==> config.mk <==
export PLATFORM = asap7
export DESIGN_NAME = multicycle_main_controller
export DESIGN_NICKNAME = d
export VERILOG_FILES = /design/src/rtl/riscv_ctrl_pkg.sv /design/src/rtl/branch_pcwrite_logic.sv /design/src/rtl/multicycle_main_controller.sv
export SDC_FILE = /design/constraint.sdc
export NUM_CORES = 1
export LEC_CHECK = 0
export BUFFER_PORTS_ARGS = -buffer_cell BUFx2_ASAP7_75t_R
export CAP_MARGIN = 25
export CORE_MARGIN = 2
export CORE_UTILIZATION = 40
export CORNER = TC
export CTS_CLUSTER_DIAMETER = 30
export CTS_CLUSTER_SIZE = 24
export DETAILED_ROUTE_END_ITERATION = 12
export PLACE_DENSITY = 0.68
export SYNTH_ARGS = -nofsm -noshare
export SYNTH_HDL_FRONTEND = slang
export SYNTH_SLANG_ARGS = --single-unit
==> constraint.sdc <==
# times in ps, capacitances in fF
create_clock -name clk -period 210 [get_ports clk]
set_clock_uncertainty 10 [all_clocks]
set_input_delay 10.5 -clock clk [delete_from_list [all_inputs] [get_ports clk]]
set_output_delay 10.5 -clock clk [all_outputs]
set_load 2 [all_outputs]
==> src/rtl/riscv_ctrl_pkg.sv <==
// rtl/riscv_ctrl_pkg.sv - shared opcode, ALUOp, mux-select and state encodings for the multicycle control unit
package riscv_ctrl_pkg;

  localparam logic [6:0] OP_LOAD   = 7'b0000011;
  localparam logic [6:0] OP_STORE  = 7'b0100011;
  localparam logic [6:0] OP_RTYPE  = 7'b0110011;
  localparam logic [6:0] OP_ITYPE  = 7'b0010011;
  localparam logic [6:0] OP_BRANCH = 7'b1100011;
  localparam logic [6:0] OP_JAL    = 7'b1101111;
  localparam logic [6:0] OP_LUI    = 7'b0110111;

  // ALUOp codes, also decoded by the ALU controller
  localparam logic [1:0] ALUOP_ADD   = 2'b00;
  localparam logic [1:0] ALUOP_SUB   = 2'b01;
  localparam logic [1:0] ALUOP_RTYPE = 2'b10;
  localparam logic [1:0] ALUOP_ITYPE = 2'b11;

  localparam logic [1:0] RES_ALUOUT = 2'b00;
  localparam logic [1:0] RES_DATA   = 2'b01;
  localparam logic [1:0] RES_ALU    = 2'b10;

  localparam logic [1:0] SRCA_PC    = 2'b00;
  localparam logic [1:0] SRCA_OLDPC = 2'b01;
  localparam logic [1:0] SRCA_RS1   = 2'b10;
  localparam logic [1:0] SRCA_ZERO  = 2'b11;

  localparam logic [1:0] SRCB_RS2  = 2'b00;
  localparam logic [1:0] SRCB_IMM  = 2'b01;
  localparam logic [1:0] SRCB_FOUR = 2'b10;

  typedef enum logic [3:0] {
    S_FETCH    = 4'd0,
    S_DECODE   = 4'd1,
    S_MEMADR   = 4'd2,
    S_MEMREAD  = 4'd3,
    S_MEMWB    = 4'd4,
    S_MEMWRITE = 4'd5,
    S_EXECR    = 4'd6,
    S_EXECI    = 4'd7,
    S_ALUWB    = 4'd8,
    S_BRANCH   = 4'd9,
    S_JAL      = 4'd10,
    S_LUI      = 4'd11,
    S_HALT     = 4'd12
  } state_e;

endpackage

==> src/rtl/branch_pcwrite_logic.sv <==
// rtl/branch_pcwrite_logic.sv - PC load enable from unconditional update or taken beq/bne
module branch_pcwrite_logic (
  input  logic pc_update_i,
  input  logic branch_i,
  input  logic zero_i,
  input  logic func3_0_i,
  output logic pc_write_o
);

  // func3[0]=1 (bne) inverts the sense of the zero flag
  assign pc_write_o = pc_update_i | (branch_i & (zero_i ^ func3_0_i));

endmodule

==> src/rtl/multicycle_main_controller.sv <==
// rtl/multicycle_main_controller.sv - main sequencing FSM of the multicycle RV32I core
module multicycle_main_controller
  import riscv_ctrl_pkg::*;
#(
  parameter bit ILLEGAL_HALT = 1'b0
) (
  input  logic       clk,
  input  logic       rst,
  input  logic [6:0] opcode,
  input  logic [2:0] func3,
  input  logic       zero,
  input  logic       mem_ready,
  output logic       PCWrite,
  output logic       AdrSrc,
  output logic       MemWrite,
  output logic       IRWrite,
  output logic       RegWrite,
  output logic [1:0] ResultSrc,
  output logic [1:0] ALUSrcA,
  output logic [1:0] ALUSrcB,
  output logic [1:0] ALUOp,
  output logic       illegal,
  output logic       halted
);

  state_e state_q, state_d;
  logic   pc_update, branch;
  logic   unused_func3;

  assign unused_func3 = ^func3[2:1];

  always_ff @(posedge clk) begin
    if (rst) state_q <= S_FETCH;
    else     state_q <= state_d;
  end

  always_comb begin
    state_d   = S_FETCH;
    pc_update = 1'b0;
    branch    = 1'b0;
    AdrSrc    = 1'b0;
    MemWrite  = 1'b0;
    IRWrite   = 1'b0;
    RegWrite  = 1'b0;
    ResultSrc = RES_ALUOUT;
    ALUSrcA   = SRCA_PC;
    ALUSrcB   = SRCB_RS2;
    ALUOp     = ALUOP_ADD;
    illegal   = 1'b0;
    halted    = 1'b0;
    case (state_q)
      S_FETCH: begin
        ALUSrcB   = SRCB_FOUR;
        ResultSrc = RES_ALU;
        IRWrite   = mem_ready;
        pc_update = mem_ready;
        state_d   = mem_ready ? S_DECODE : S_FETCH;
      end
      S_DECODE: begin
        ALUSrcA = SRCA_OLDPC;
        ALUSrcB = SRCB_IMM;
        case (opcode)
          OP_LOAD, OP_STORE: state_d = S_MEMADR;
          OP_RTYPE:          state_d = S_EXECR;
          OP_ITYPE:          state_d = S_EXECI;
          OP_BRANCH:         state_d = S_BRANCH;
          OP_JAL:            state_d = S_JAL;
          OP_LUI:            state_d = S_LUI;
          default: begin
            illegal = 1'b1;
            state_d = ILLEGAL_HALT ? S_HALT : S_FETCH;
          end
        endcase
      end
      S_MEMADR: begin
        ALUSrcA = SRCA_RS1;
        ALUSrcB = SRCB_IMM;
        state_d = opcode[5] ? S_MEMWRITE : S_MEMREAD;
      end
      S_MEMREAD: begin
        AdrSrc  = 1'b1;
        state_d = mem_ready ? S_MEMWB : S_MEMREAD;
      end
      S_MEMWB: begin
        ResultSrc = RES_DATA;
        RegWrite  = 1'b1;
      end
      S_MEMWRITE: begin
        AdrSrc   = 1'b1;
        MemWrite = 1'b1;
        state_d  = mem_ready ? S_FETCH : S_MEMWRITE;
      end
      S_EXECR: begin
        ALUSrcA = SRCA_RS1;
        ALUOp   = ALUOP_RTYPE;
        state_d = S_ALUWB;
      end
      S_EXECI: begin
        ALUSrcA = SRCA_RS1;
        ALUSrcB = SRCB_IMM;
        ALUOp   = ALUOP_ITYPE;
        state_d = S_ALUWB;
      end
      S_ALUWB: RegWrite = 1'b1;
      S_BRANCH: begin
        ALUSrcA = SRCA_RS1;
        ALUOp   = ALUOP_SUB;
        branch  = 1'b1;
      end
      S_JAL: begin
        // PC takes the DECODE-computed target from ALUOut; ALU forms OldPC+4 for rd
        ALUSrcA   = SRCA_OLDPC;
        ALUSrcB   = SRCB_FOUR;
        pc_update = 1'b1;
        state_d   = S_ALUWB;
      end
      S_LUI: begin
        ALUSrcA = SRCA_ZERO;
        ALUSrcB = SRCB_IMM;
        state_d = S_ALUWB;
      end
      S_HALT: begin
        halted  = 1'b1;
        state_d = S_HALT;
      end
      default: state_d = S_FETCH;
    endcase

    if (rst) begin
      pc_update = 1'b0;
      branch    = 1'b0;
      AdrSrc    = 1'b0;
      MemWrite  = 1'b0;
      IRWrite   = 1'b0;
      RegWrite  = 1'b0;
      ResultSrc = 2'b00;
      ALUSrcA   = 2'b00;
      ALUSrcB   = 2'b00;
      ALUOp     = 2'b00;
      illegal   = 1'b0;
      halted    = 1'b0;
    end
  end

  branch_pcwrite_logic u_pcwrite (
    .pc_update_i (pc_update),
    .branch_i    (branch),
    .zero_i      (zero),
    .func3_0_i   (func3[0]),
    .pc_write_o  (PCWrite)
  );

endmodule

* Word-level counts from Yosys, hierarchy flattened
Index checks and enable logic that the tools add are counted.
Word-level totals: register bits after elaboration 4, input port bits 14, logic and storage cells 64
Cells by class: equal/unequal tests 19, multiplexer cells 31, bitwise gates (word level) 3, reductions and logical operators 10
Operator list (count):
- $pmux W4 S7 | 1
- $pmux W4 S6 | 1
- $eq A7 B6 Y1 const B | 3
- $eq A4 B4 Y1 const B | 5
- $mux W1 | 17
- $eq A4 B3 Y1 const B | 4
- $eq A7 B7 Y1 const B | 2
- $pmux W2 S3 | 2
- $reduce_or A4 Y1 | 3
- $reduce_or A2 Y1 | 5
- $mux W3 | 3
- $eq A4 B2 Y1 const B | 2
- $mux W2 | 4
- $pmux W2 S2 | 2
- $eq A7 B2 Y1 const B | 1
- $eq A7 B5 Y1 const B | 1
- $reduce_or A7 Y1 | 1
- $eq A4 B1 Y1 const B | 1
- $logic_not A4 Y1 | 1
- $pmux W1 S2 | 1
- $and A1 B1 Y1 | 1
- $or A1 B1 Y1 | 1
- $xor A1 B1 Y1 | 1

* Longest topological paths before layout
Gate-level depths: netlist of the first run.
depth in word-level cells 5, mapped depth 5

* Modules after synthesis
A second synthesis of the first run with hierarchy kept.
Unflattened totals: cells, all modules 95, area, all modules 10.512 um^2
Modules (own cells, without submodules):
- multicycle_main_controller | instances 1, cells an instance 93, area an instance 10.235 um^2, sequential area each 1.166 um^2
- branch_pcwrite_logic | instances 1, cells an instance 2, area an instance 0.277 um^2, sequential area each 0.000 um^2

* Worst setup path before layout of the first run
OpenSTA, ideal clock, no wires.
path kind register -> register, start point register state_q[3], end point register state_q[0], setup time 20.0 ps, arrival 192.3 ps, required time 180.0 ps, path slack -12.3 ps, stages on the path, launching flop included 5, cell sequence DFFHQNx1 AND2x4 AND3x2 AND4x1 OA31x2
On the way: word-level cells in the longest chain between the ends 3, elaborated cells on any way between the ends 12, those cells by class eq/ne: 9; mux: 1; reduce/logical: 2
Ends and longest elaborated chain:
- start: declaration | RTL line multicycle_main_controller.sv:26 | state_e state_q, state_d;
- start signal: assignment | RTL line multicycle_main_controller.sv:34 | else state_q <= state_d;
- $eq A4 B4 Y1 or $eq A4 B3 Y1 (tied branches) | RTL line multicycle_main_controller.sv:51 | case (state_q)
- $reduce_or A4 Y1 (no source line)
- $pmux W4 S7 (*) | RTL line multicycle_main_controller.sv:51
Mark *: on every way between the ends. The rest lies on a longest branch, timed or not. A chain may end at the register's enable or synchronous reset.

* Final worst setup path of the first run
start point register state_q[2], end point output port ALUSrcB[0]
On the way: word-level cells in the longest chain between the ends 4, elaborated cells on any way between the ends 10, those cells by class eq/ne: 5; mux: 2; reduce/logical: 3
Ends and longest elaborated chain:
- $eq A4 B1 Y1 (tied with other cells) | RTL line multicycle_main_controller.sv:51
- $reduce_or A4 Y1 (no source line) or $reduce_or A2 Y1 (tied branches)
- $pmux W2 S2 (*) | RTL line multicycle_main_controller.sv:51
- $mux W2 (*) | RTL line multicycle_main_controller.sv:129 | if (rst) begin
- end: declaration | RTL line multicycle_main_controller.sv:20 | output logic [1:0] ALUSrcB,
Marks and branches as above.

==> impl_metrics.py, run 1 <==
metrics = {
    "critical_path": {
        "crit_slowest_cell": "DFFHQNx1",
        "cp.arrival_ps": 231,
        "cpMostUsedCell": "OA21x2",
        "critPathRequiredTime_ps": 190,
        "path_cells": "XNOR2x2 -> AND2x2 -> OA21x2 -> OA21x2 -> BUFx6f",
        "critPathMaxStageDelay_ps": 69,
        "crit_type": "reg -> out",
        "cp-end-kind": "output port",
        "r2r_cells": 6,
        "critPathLaunchType": "flip-flop",
        "critPathMaxFanout": 5,
    },
    "finish": {
        "top_register": "state_q",
        "syn2layout_area_growth_pct": 71.2,
        "diodes": 0,
        "seqCellArea_um2": 1.17,
        "multi_input_area_um2": 8.51,
        "drive_gt1_share_pct": 67.5,
        "final_cell_area_um2": 17.5,
        "fill_cells": 125,
        "final_nets": 167,
        "largest_register_ffs": 4,
        "fin_util_pct": 72.6,
        "top_regs": "state_q: 4 flops",
    },
    "route": {
        "ant_nets": 0,
        "vias": 1147,
        "first_iter_violations": 15,
        "dr.pass1.iters": 3,
        "drcViolationCount": 0,
        "via_per_inst": 6.13,
        "wl_per_cell_um": 1.77,
        "finalWirelength_um": 331,
    },
    "timing": {
        "fin_crit_ps": 251,
        "setup_viol": 18,
        "worst_slack_ps": -41.4,
        "fmax_mhz": 3980,
        "tightest_slew_ps": 54.7,
        "tns_ps": -500,
        "hold_viol": 0,
        "finalMaxSlewViolations": 0,
        "maxSlewHeadroom_pct": 82.9,
        "rsz0062_at_grt": "yes",
        "post-route-period-util_pct": 120,
    },
    "grt": {
        "track_usage_pct": 4.94,
        "grt_max_degree": 7,
        "grt_pass1_wl_um": 502,
        "grt_pass1_vias": 1071,
        "gr-total-overflow": 0,
    },
    "placement": {
        "placed_area_um2": 14.6,
        "post-place-ws_ps": -16.2,
        "hpwlAfterDp_um": 231,
        "place_congestion": 0.498,
        "io_buffers": 26,
    },
    "pwr": {
        "power.total_mw": 0.0914,
        "power.density_nw_per_um2": 5220,
        "leakage_nw": 22.6,
        "vdd_drop_max_mv": 2.20,
    },
    "clock_tree": {
        "cts_tree": "done",
        "clk_pin_slew_ps": 10,
        "cts.root.buffer_cell": "BUFx2",
        "htreeDepth": 1,
        "cts_buffers": 3,
        "cts_sinks": 4,
        "cts_hold_buf": 0,
        "cts_buffer_depth": 2,
        "clkLatencyLatePin_ps": 35,
    },
    "logic_synthesis": {
        "postSynthAreaPerCell_um2": 0.109,
        "postSynthCellCount": 94,
        "syn_area_um2": 10.2,
        "ys_seq_area_share_pct": 11.4,
        "synth_warnings": 1,
        "yosysTopAreaCell": "AND3x1",
        "syn_nets": 108,
        "yosysTopAreaCellShare_pct": 12.8,
        "synth.distinct_cells": 28,
        "synth.area.top_cells": "AND3x1 (13%), DFFHQNx1 (11%), AND2x2 (6.8%), OA211x2 (6.8%), OA31x2 (6.4%)",
        "synth-seq-cells": 4,
    },
    "status": {
        "outcome": "finished with violations",
        "violations": "negative setup slack",
    },
    "floorplan": {
        "dieWidth_um": 9.06,
        "rows": 18,
        "die_h_um": 9.06,
        "start_util_pct": 42.4,
        "dieArea_um2": 82.0,
        "core_um2": 24.1,
        "pin_count": 29,
    },
    "worst_hold_path": {
        "hold_path.class": "in -> reg",
        "whs_path_depth": 3,
    },
    "flow_run": {
        "maxCapViolCount": 0,
    },
}
==> Yosys cell counts <==
cell type and count:
OR3x1 3, INVx1 9, AO32x2 1, OA211x2 6, AND3x2 2, AOI211x1 1, BUFx2 1, OR4x1 1
AND2x4 1, AND4x2 2, NOR2x1 5, AND3x1 15, NOR2x2 1, BUFx4f 1, AO21x2 1, AND2x2 8
AND5x1 1, BUFx6f 2, XOR2x2 3, XNOR2x2 1, INVx2 3, DFFHQNx1 4, OA21x2 6, NAND2x1 1
AND4x1 6, AO21x1 5, AND3x4 1, OA31x2 3
==> power breakdown <==
part / internal [mW] / leakage (nW) / switching, mW
clock: 0.0143 / 0.205 / 0.00954
sequential: 0.0234 / 0.883 / 0.000757
combinational: 0.0264 / 21.6 / 0.0170
==> logic make-up after synthesis <==
kind of cell           count (synthesis)  share of synthesized area [%]
AO/OA/AOI/OAI                         23                           27.5
XOR/XNOR                               4                           6.27
buffers and inverters                 16                           10.3
flip-flops                             4                           11.4
AND/OR/NAND/NOR                       47                           44.6
==> repair_timing <==
action	CTS	global route
gates cloned	0	0
setup buffers	10	5
endpoints found under the setup margin	19	19
resized for setup	40	4
pin swaps	14	9
==> layout make-up <==
type	instances	share of cell area [%]
well taps	36	5.99
flip-flops and latches	4	6.66
clock buffers	3	1.25
inverters	12	3.74
multi-input cells	74	48.6
repair buffers	58	33.8
==> metrics by stage <==
step	hold WS (ps)	instances
global route	7.68	187
floorplan	17.8	94
global placement	44.0	171
finish	6.92	187
detailed placement	44.2	171
CTS	5.58	184
==> worst max-delay path, delay by kind of cell, from the launching register on <==
| kind | cells | cell delay (ps) |
|---|---|---|
| xor+xnor | 1 | 43 |
| simple gates | 1 | 19 |
| buf+inv | 1 | 17 |
| compound gates | 2 | 47 |
| flops | 1 | 69 |
==> metal layers <==
layer	track usage, %	routed length (um)	vias to the layer above
M1	-	-	457
M2	8.80	102	590
M3	10.8	171	78
M4	1.73	36	22
M5	2.58	21	0
M6	0	0	0
M7	0	0	-
==> placed cells by master (no fill, tap or decap) <==
cell type  instances
OR3x1              3
BUFx2             15
XNOR2x2            1
XOR2x2             3
DFFHQNx1           4
BUFx4f             1
INVx4              1
AO32x2             1
AO21x1             5
AND5x1             1
OR4x1              1
NOR2x1             5
INVx1              8
AND3x1            14
INVx5              1
AND2x2             5
OA211x2            6
BUFx6f            17
OA21x2             6
OA31x2             3
AND3x4             4
NOR2x2             1
INVx2              2
AND4x1             6
AND4x2             2
AOI211x1           1
AND2x4             4
NAND2x1            1
AO21x2             1
BUFx3             28
==> final timing paths <==
path / from / end / slack [ps]
worst min register to register: state_q[1] / state_q[2] / 106
worst max register to register: state_q[2] / state_q[3] / -29
worst min-delay path: rst / state_q[1] / 7
worst max-delay path: state_q[2] / ALUSrcB[0] / -41
Note: power is estimated with default switching activity, not from simulation.
==> run 2, diff against run 1 <==
PLACE_DENSITY = 0.65   (was 0.68)
clock period = 255 ps   (was 210 ps; I/O delays follow)
==> run 2 against run 1 <==
  * The run now ends clean
  * Core utilization fell by 13 points
  * Global-route usage fell by 0.98 points
  * Sequential share of layout area rose by 1.7 points
  * Critical endpoint is now PCWrite
  * Largest cell class unchanged
==> impl_metrics.py, run 2 (synthesized netlist as in run 1, its figures left out) <==
metrics = {
    "timing": {
        "post-route-period-util_pct": 99.5,
        "holdWs_ps": 4.62,
        "tns_ps": 0,
        "tightest_slew_ps": 52.8,
        "finalMaxSlewViolations": 0,
        "maxSlewHeadroom_pct": 83.5,
        "fmax_mhz": 3940,
        "hold_viol": 0,
        "rsz0062_at_grt": "yes",
        "fin_crit_ps": 254,
        "setup_viol": 0,
    },
    "floorplan": {
        "pin_count": 29,
        "dieWidth_um": 9.06,
        "dieArea_um2": 82.0,
        "core_um2": 24.1,
        "rows": 18,
        "die_h_um": 9.06,
        "start_util_pct": 42.4,
    },
    "clock_tree": {
        "cts_buffers": 3,
        "clkLatencyLatePin_ps": 35,
        "clk_pin_slew_ps": 9,
        "htreeDepth": 1,
        "cts_buffer_depth": 2,
        "cts_sinks": 4,
        "cts.root.buffer_cell": "BUFx2",
        "cts_tree": "done",
    },
    "finish": {
        "mostFrequentLayoutCell": "BUFx2",
        "stdcell_count": 166,
        "drive_gt1_share_pct": 63.1,
        "multi_input_area_um2": 8.12,
        "fill_cells": 166,
        "largest_register_ffs": 4,
        "seqCellArea_um2": 1.20,
        "layout_common_cells": "BUFx2 (27), AND3x1 (15), INVx1 (8), AND2x2 (8), BUFx3 (8)",
        "final_nets": 146,
        "diodes": 0,
        "top_regs": "state_q: 4 flops",
        "fin_util_pct": 59.3,
        "syn2layout_area_growth_pct": 39.9,
        "top_register": "state_q",
    },
    "critical_path": {
        "cp-end-kind": "output port",
        "critPathMaxStageDelay_ps": 62,
        "cp.arrival_ps": 231,
        "crit_type": "reg -> out",
        "critPathLaunchType": "flip-flop",
        "critPathRequiredTime_ps": 232,
        "crit_slowest_cell": "DFFHQNx1",
        "path_cells": "BUFx6f -> AND3x4 -> AND3x4 -> AO32x2 -> BUFx6f",
        "critPathMaxFanout": 4,
    },
    "pwr": {
        "leakage_nw": 15.7,
        "power.total_mw": 0.0658,
        "power.density_nw_per_um2": 4600,
        "vdd_drop_max_mv": 2.00,
    },
    "grt": {
        "grt_max_degree": 11,
        "grt_pass1_vias": 943,
        "track_usage_pct": 3.96,
        "grt_pass1_wl_um": 416,
        "gr-total-overflow": 0,
    },
    "flow_run": {
        "maxCapViolCount": 0,
    },
    "route": {
        "wl_m2_um": 87,
        "vias": 1017,
        "ant_nets": 0,
        "wl_per_cell_um": 1.54,
        "routed-wl-m3_um": 121,
        "dr.pass1.iters": 4,
        "via_per_inst": 6.13,
        "drcViolationCount": 0,
        "m4_length_um": 21,
        "finalWirelength_um": 256,
        "first_iter_violations": 17,
    },
    "placement": {
        "io_buffers": 26,
        "place_congestion": 0.503,
        "hpwlAfterDp_um": 212,
        "place_inst": 160,
    },
    "worst_hold_path": {
        "hold_path.class": "in -> reg",
    },
    "status": {
        "outcome": "complete, no violations",
    },
}
-- run 2: cell count changes in the layout (fill, tap and decap cells not counted), sizes merged --
cell / before / now
BUF: 61 / 40
-- run 2: path summary, 6_finish.rpt --
path                                 start         end  slack, ps  cells past startpoint
worst max-delay path            state_q[0]     PCWrite          1                      5
worst min-delay path                   rst  state_q[1]          5                      3
worst max register to register  state_q[0]  state_q[2]         20                      6
worst min register to register  state_q[1]  state_q[1]        106                      3
-- run 2: through the flow --
stage | area [um^2] | worst slack (ps)
final | 14.3 | 1.24
after global routing | 14.3 | -4.30
after CTS | 14.0 | -0.100
after detailed placement | 13.5 | 18.8
after global placement | 13.5 | 19.4
after floorplan | 10.2 | 32.7
-- run 2: critical path: cells and delay by family (launching register included) --
kind,cells,cell delay [ps]
DFF,1,62
buffers and inverters,2,45
and+or+nand+nor,2,51
AOI/OAI and AO/OA,1,37
-- run 2: what timing repair did --
item | CTS | global route
hold buffers | 0 | 0
gates resized for setup | 7 | 3
endpoints found under the setup margin | 6 | 5
setup buffers | 1 | 2
pin swaps | 3 | 5
-- run 2: per-layer routing --
metal  GRT usage (%)  up-vias  share of wire, %
M1                 -      415                 -
M7                 0        -                 0
M2              7.25      515                34
M5              3.00        0               9.8
M4              1.12       21               8.2
M3              7.97       66                47
M6                 0        0                 0
-- run 2: final cells by class --
| class | count | area share [%] |
|---|---|---|
| tap | 36 | 7.33 |
| timing repair buffer | 37 | 22.0 |
| sequential | 4 | 8.35 |
| multi-input combinational | 74 | 56.7 |
| inverter | 12 | 4.07 |
| clock buffer | 3 | 1.53 |
-- run 2: where the power goes --
| part | leakage (nW) | switching [mW] | internal [mW] |
|---|---|---|---|
| clock | 0.205 | 0.00746 | 0.0118 |
| sequential | 0.990 | 0.000559 | 0.0193 |
| combinational | 14.5 | 0.0120 | 0.0147 |
==> run 3, diff against run 2 <==
CORE_MARGIN = 1.5   (was 2)
SYNTH_HIERARCHICAL = 1   (was default)
SYNTH_MINIMUM_KEEP_SIZE = 0   (was default)
==> run 3 against run 2 <==
  * Area after synthesis grew 2.7%
  * Non-clock buffer count increased by 2
  * Synthesized cell count rose by 1.1%
  * Combinational power rose by 4%
  * Maximum frequency down 0.41%
  * Flip-flop and latch count stayed put
  * Design area grew 2.7%
  * Clock power about the same
  * Critical path type unchanged
  * Critical endpoint unchanged
==> impl_metrics.py, run 3 <==
metrics = {
    "timing": {
        "tightest_slew_ps": 65.1,
        "setup_viol": 0,
        "hold_viol": 0,
        "maxSlewHeadroom_pct": 79.6,
        "rsz0062_at_grt": "yes",
        "tns_ps": 0,
        "fin_crit_ps": 255,
        "finalMaxSlewViolations": 0,
        "fmax_mhz": 3920,
        "post-route-period-util_pct": 99.9,
    },
    "clock_tree": {
        "htreeDepth": 1,
        "cts_buffers": 3,
        "cts_sinks": 4,
        "cts_tree": "done",
        "clk_pin_slew_ps": 10,
        "cts.root.buffer_cell": "BUFx2",
        "clkLatencyLatePin_ps": 34,
        "cts_buffer_depth": 2,
    },
    "finish": {
        "drive_gt1_share_pct": 61.1,
        "diodes": 0,
        "stdcell_count": 167,
        "top_regs": "state_q: 4 flops",
        "syn2layout_area_growth_pct": 39.9,
        "largest_register_ffs": 4,
        "mostFrequentLayoutCell": "BUFx2",
        "final_nets": 147,
        "final_cell_area_um2": 14.7,
        "fin_util_pct": 59.6,
        "top_register": "state_q",
        "layout_common_cells": "BUFx2 (27), AND3x1 (15), AO21x1 (9), BUFx3 (9)",
    },
    "grt": {
        "track_usage_pct": 4.32,
        "grt_pass1_vias": 879,
        "gr-total-overflow": 0,
        "grt_max_degree": 19,
        "grt_pass1_wl_um": 389,
    },
    "critical_path": {
        "r2r_cells": 5,
        "critPathLaunchType": "flip-flop",
        "critPathRequiredTime_ps": 232,
        "reg2reg_slack_ps": 15,
        "crit_type": "reg -> out",
        "cp.arrival_ps": 232,
        "critPathMaxFanout": 6,
        "path_cells": "AND2x4 -> AO21x1 -> AND2x2 -> AO21x2 -> BUFx6f",
        "cp-end-kind": "output port",
        "crit_slowest_cell": "DFFHQNx2",
        "critPathMaxStageDelay_ps": 78,
    },
    "pwr": {
        "leakage_nw": 16.0,
        "power.density_nw_per_um2": 4550,
        "vdd_drop_max_mv": 1.76,
    },
    "logic_synthesis": {
        "synth_warnings": 33,
        "synth.distinct_cells": 27,
        "yosysTopAreaCellShare_pct": 12.5,
        "synth-seq-cells": 4,
        "synthArstFlopShare_pct": 0,
        "syn_nets": 109,
        "synth.area.top_cells": "AND3x1 (12%), DFFHQNx1 (11%), OA31x2 (8.3%), OA21x2 (7.8%), AO21x1 (7.5%)",
        "yosysMostFrequentCell": "AND3x1",
        "syn_area_um2": 10.5,
        "yosysTopAreaCell": "AND3x1",
        "postSynthCellCount": 95,
        "postSynthAreaPerCell_um2": 0.111,
        "synthFlopType": "DFFHQNx1",
        "ys_top_cells_by_count": "AND3x1 (15), AO21x1 (9), INVx1 (9), AND2x2 (8), OA21x2 (8)",
        "ys_seq_area_share_pct": 11.1,
    },
    "floorplan": {
        "pin_count": 29,
        "dieWidth_um": 8.13,
        "core_um2": 24.7,
        "die_h_um": 8.13,
        "start_util_pct": 42.6,
        "rows": 18,
        "dieArea_um2": 66.0,
    },
    "placement": {
        "io_buffers": 26,
        "hpwlAfterDp_um": 190,
        "placed_area_um2": 13.5,
        "place_congestion": 0.509,
        "place_inst": 158,
    },
    "route": {
        "vias": 975,
        "via_per_inst": 5.84,
        "finalWirelength_um": 243,
        "first_iter_violations": 18,
        "drcViolationCount": 0,
        "dr.pass1.iters": 3,
        "wl_per_cell_um": 1.46,
        "ant_nets": 0,
    },
    "worst_hold_path": {
        "whs_path_depth": 3,
        "hold_path.class": "in -> reg",
    },
    "flow_run": {
        "maxCapViolCount": 0,
    },
    "status": {
        "outcome": "complete, no violations",
    },
}
## run 3: changes by cell type after synthesis, sizes merged
cell,change
OA211,-2
OR3,-2
OR5,+1
OA21,+2
BUF,+2
AND3,-2
AND5,+2
AO32,-1
INV,-1
OA31,+1
NAND2,-1
AND4,-2
AO21,+4
## run 3: metal layers
metal  track usage (%)  wire length, um  part of all wire, %  vias to the layer above
M1                   -                -                    -                      415
M2                9.04               91                   37                      491
M3                8.43              112                   46                       59
M4                1.60               28                   12                       10
M5                1.94               11                  4.5                        0
M6                   0                0                    0                        0
M7                   0                0                    0                        -
## run 3: timing repair
action,4_1_cts,5_1_grt
gates resized for setup,4,10
setup buffers,0,5
setup endpoints to repair,3,5
pin swaps,0,3
gates cloned,0,1
hold buffers,0,0
## run 3: final cells by class
type	instances	area [um^2]
flip-flops and latches	4	1.20
fillers	145	9.96
well taps	36	1.05
multi-input cells	74	8.30
repair buffers	39	3.41
clock buffers	3	0.219
inverters	11	0.539
## run 3: path summary, 6_finish.rpt
check,startpoint,endpoint
hold / removal,rst,state_q[1]
setup reg to reg,state_q[1],state_q[0]
setup / recovery,state_q[1],PCWrite
hold reg to reg,state_q[2],state_q[2]
## run 3: stage by stage
step / setup WS [ps] / total power, mW / hold slack, ps
after floorplan: 33.1 / 0.0367 / 20.1
after global placement: 26.5 / 0.0448 / 46.4
after detailed placement: 25.8 / 0.0451 / 48.3
after CTS: 1.32 / 0.0644 / 9.25
after global routing: -6.17 / 0.0694 / 11.1
final: 0.191 / 0.0669 / 9.14
## run 3: cell families after synthesis
kind of cell	count (synthesis)	share of synthesized area, %
AND/OR/NAND/NOR	43	40.9
AO/OA/AOI/OAI	27	30.7
buffers and inverters	17	11.0
XOR/XNOR	4	6.38
flip-flops	4	11.1
## run 3: where the power goes
group          internal, mW  switching (mW)
Sequential           0.0193        0.000583
Combinational        0.0150          0.0128
Clock                0.0118         0.00731
## run 3: critical path, delay by kind of cell (launching register included)
kind                   cells  cell delay, ps
buffers and inverters      1              17
DFF                        1              78
AOI/OAI and AO/OA          2              47
and+or+nand+nor            2              54
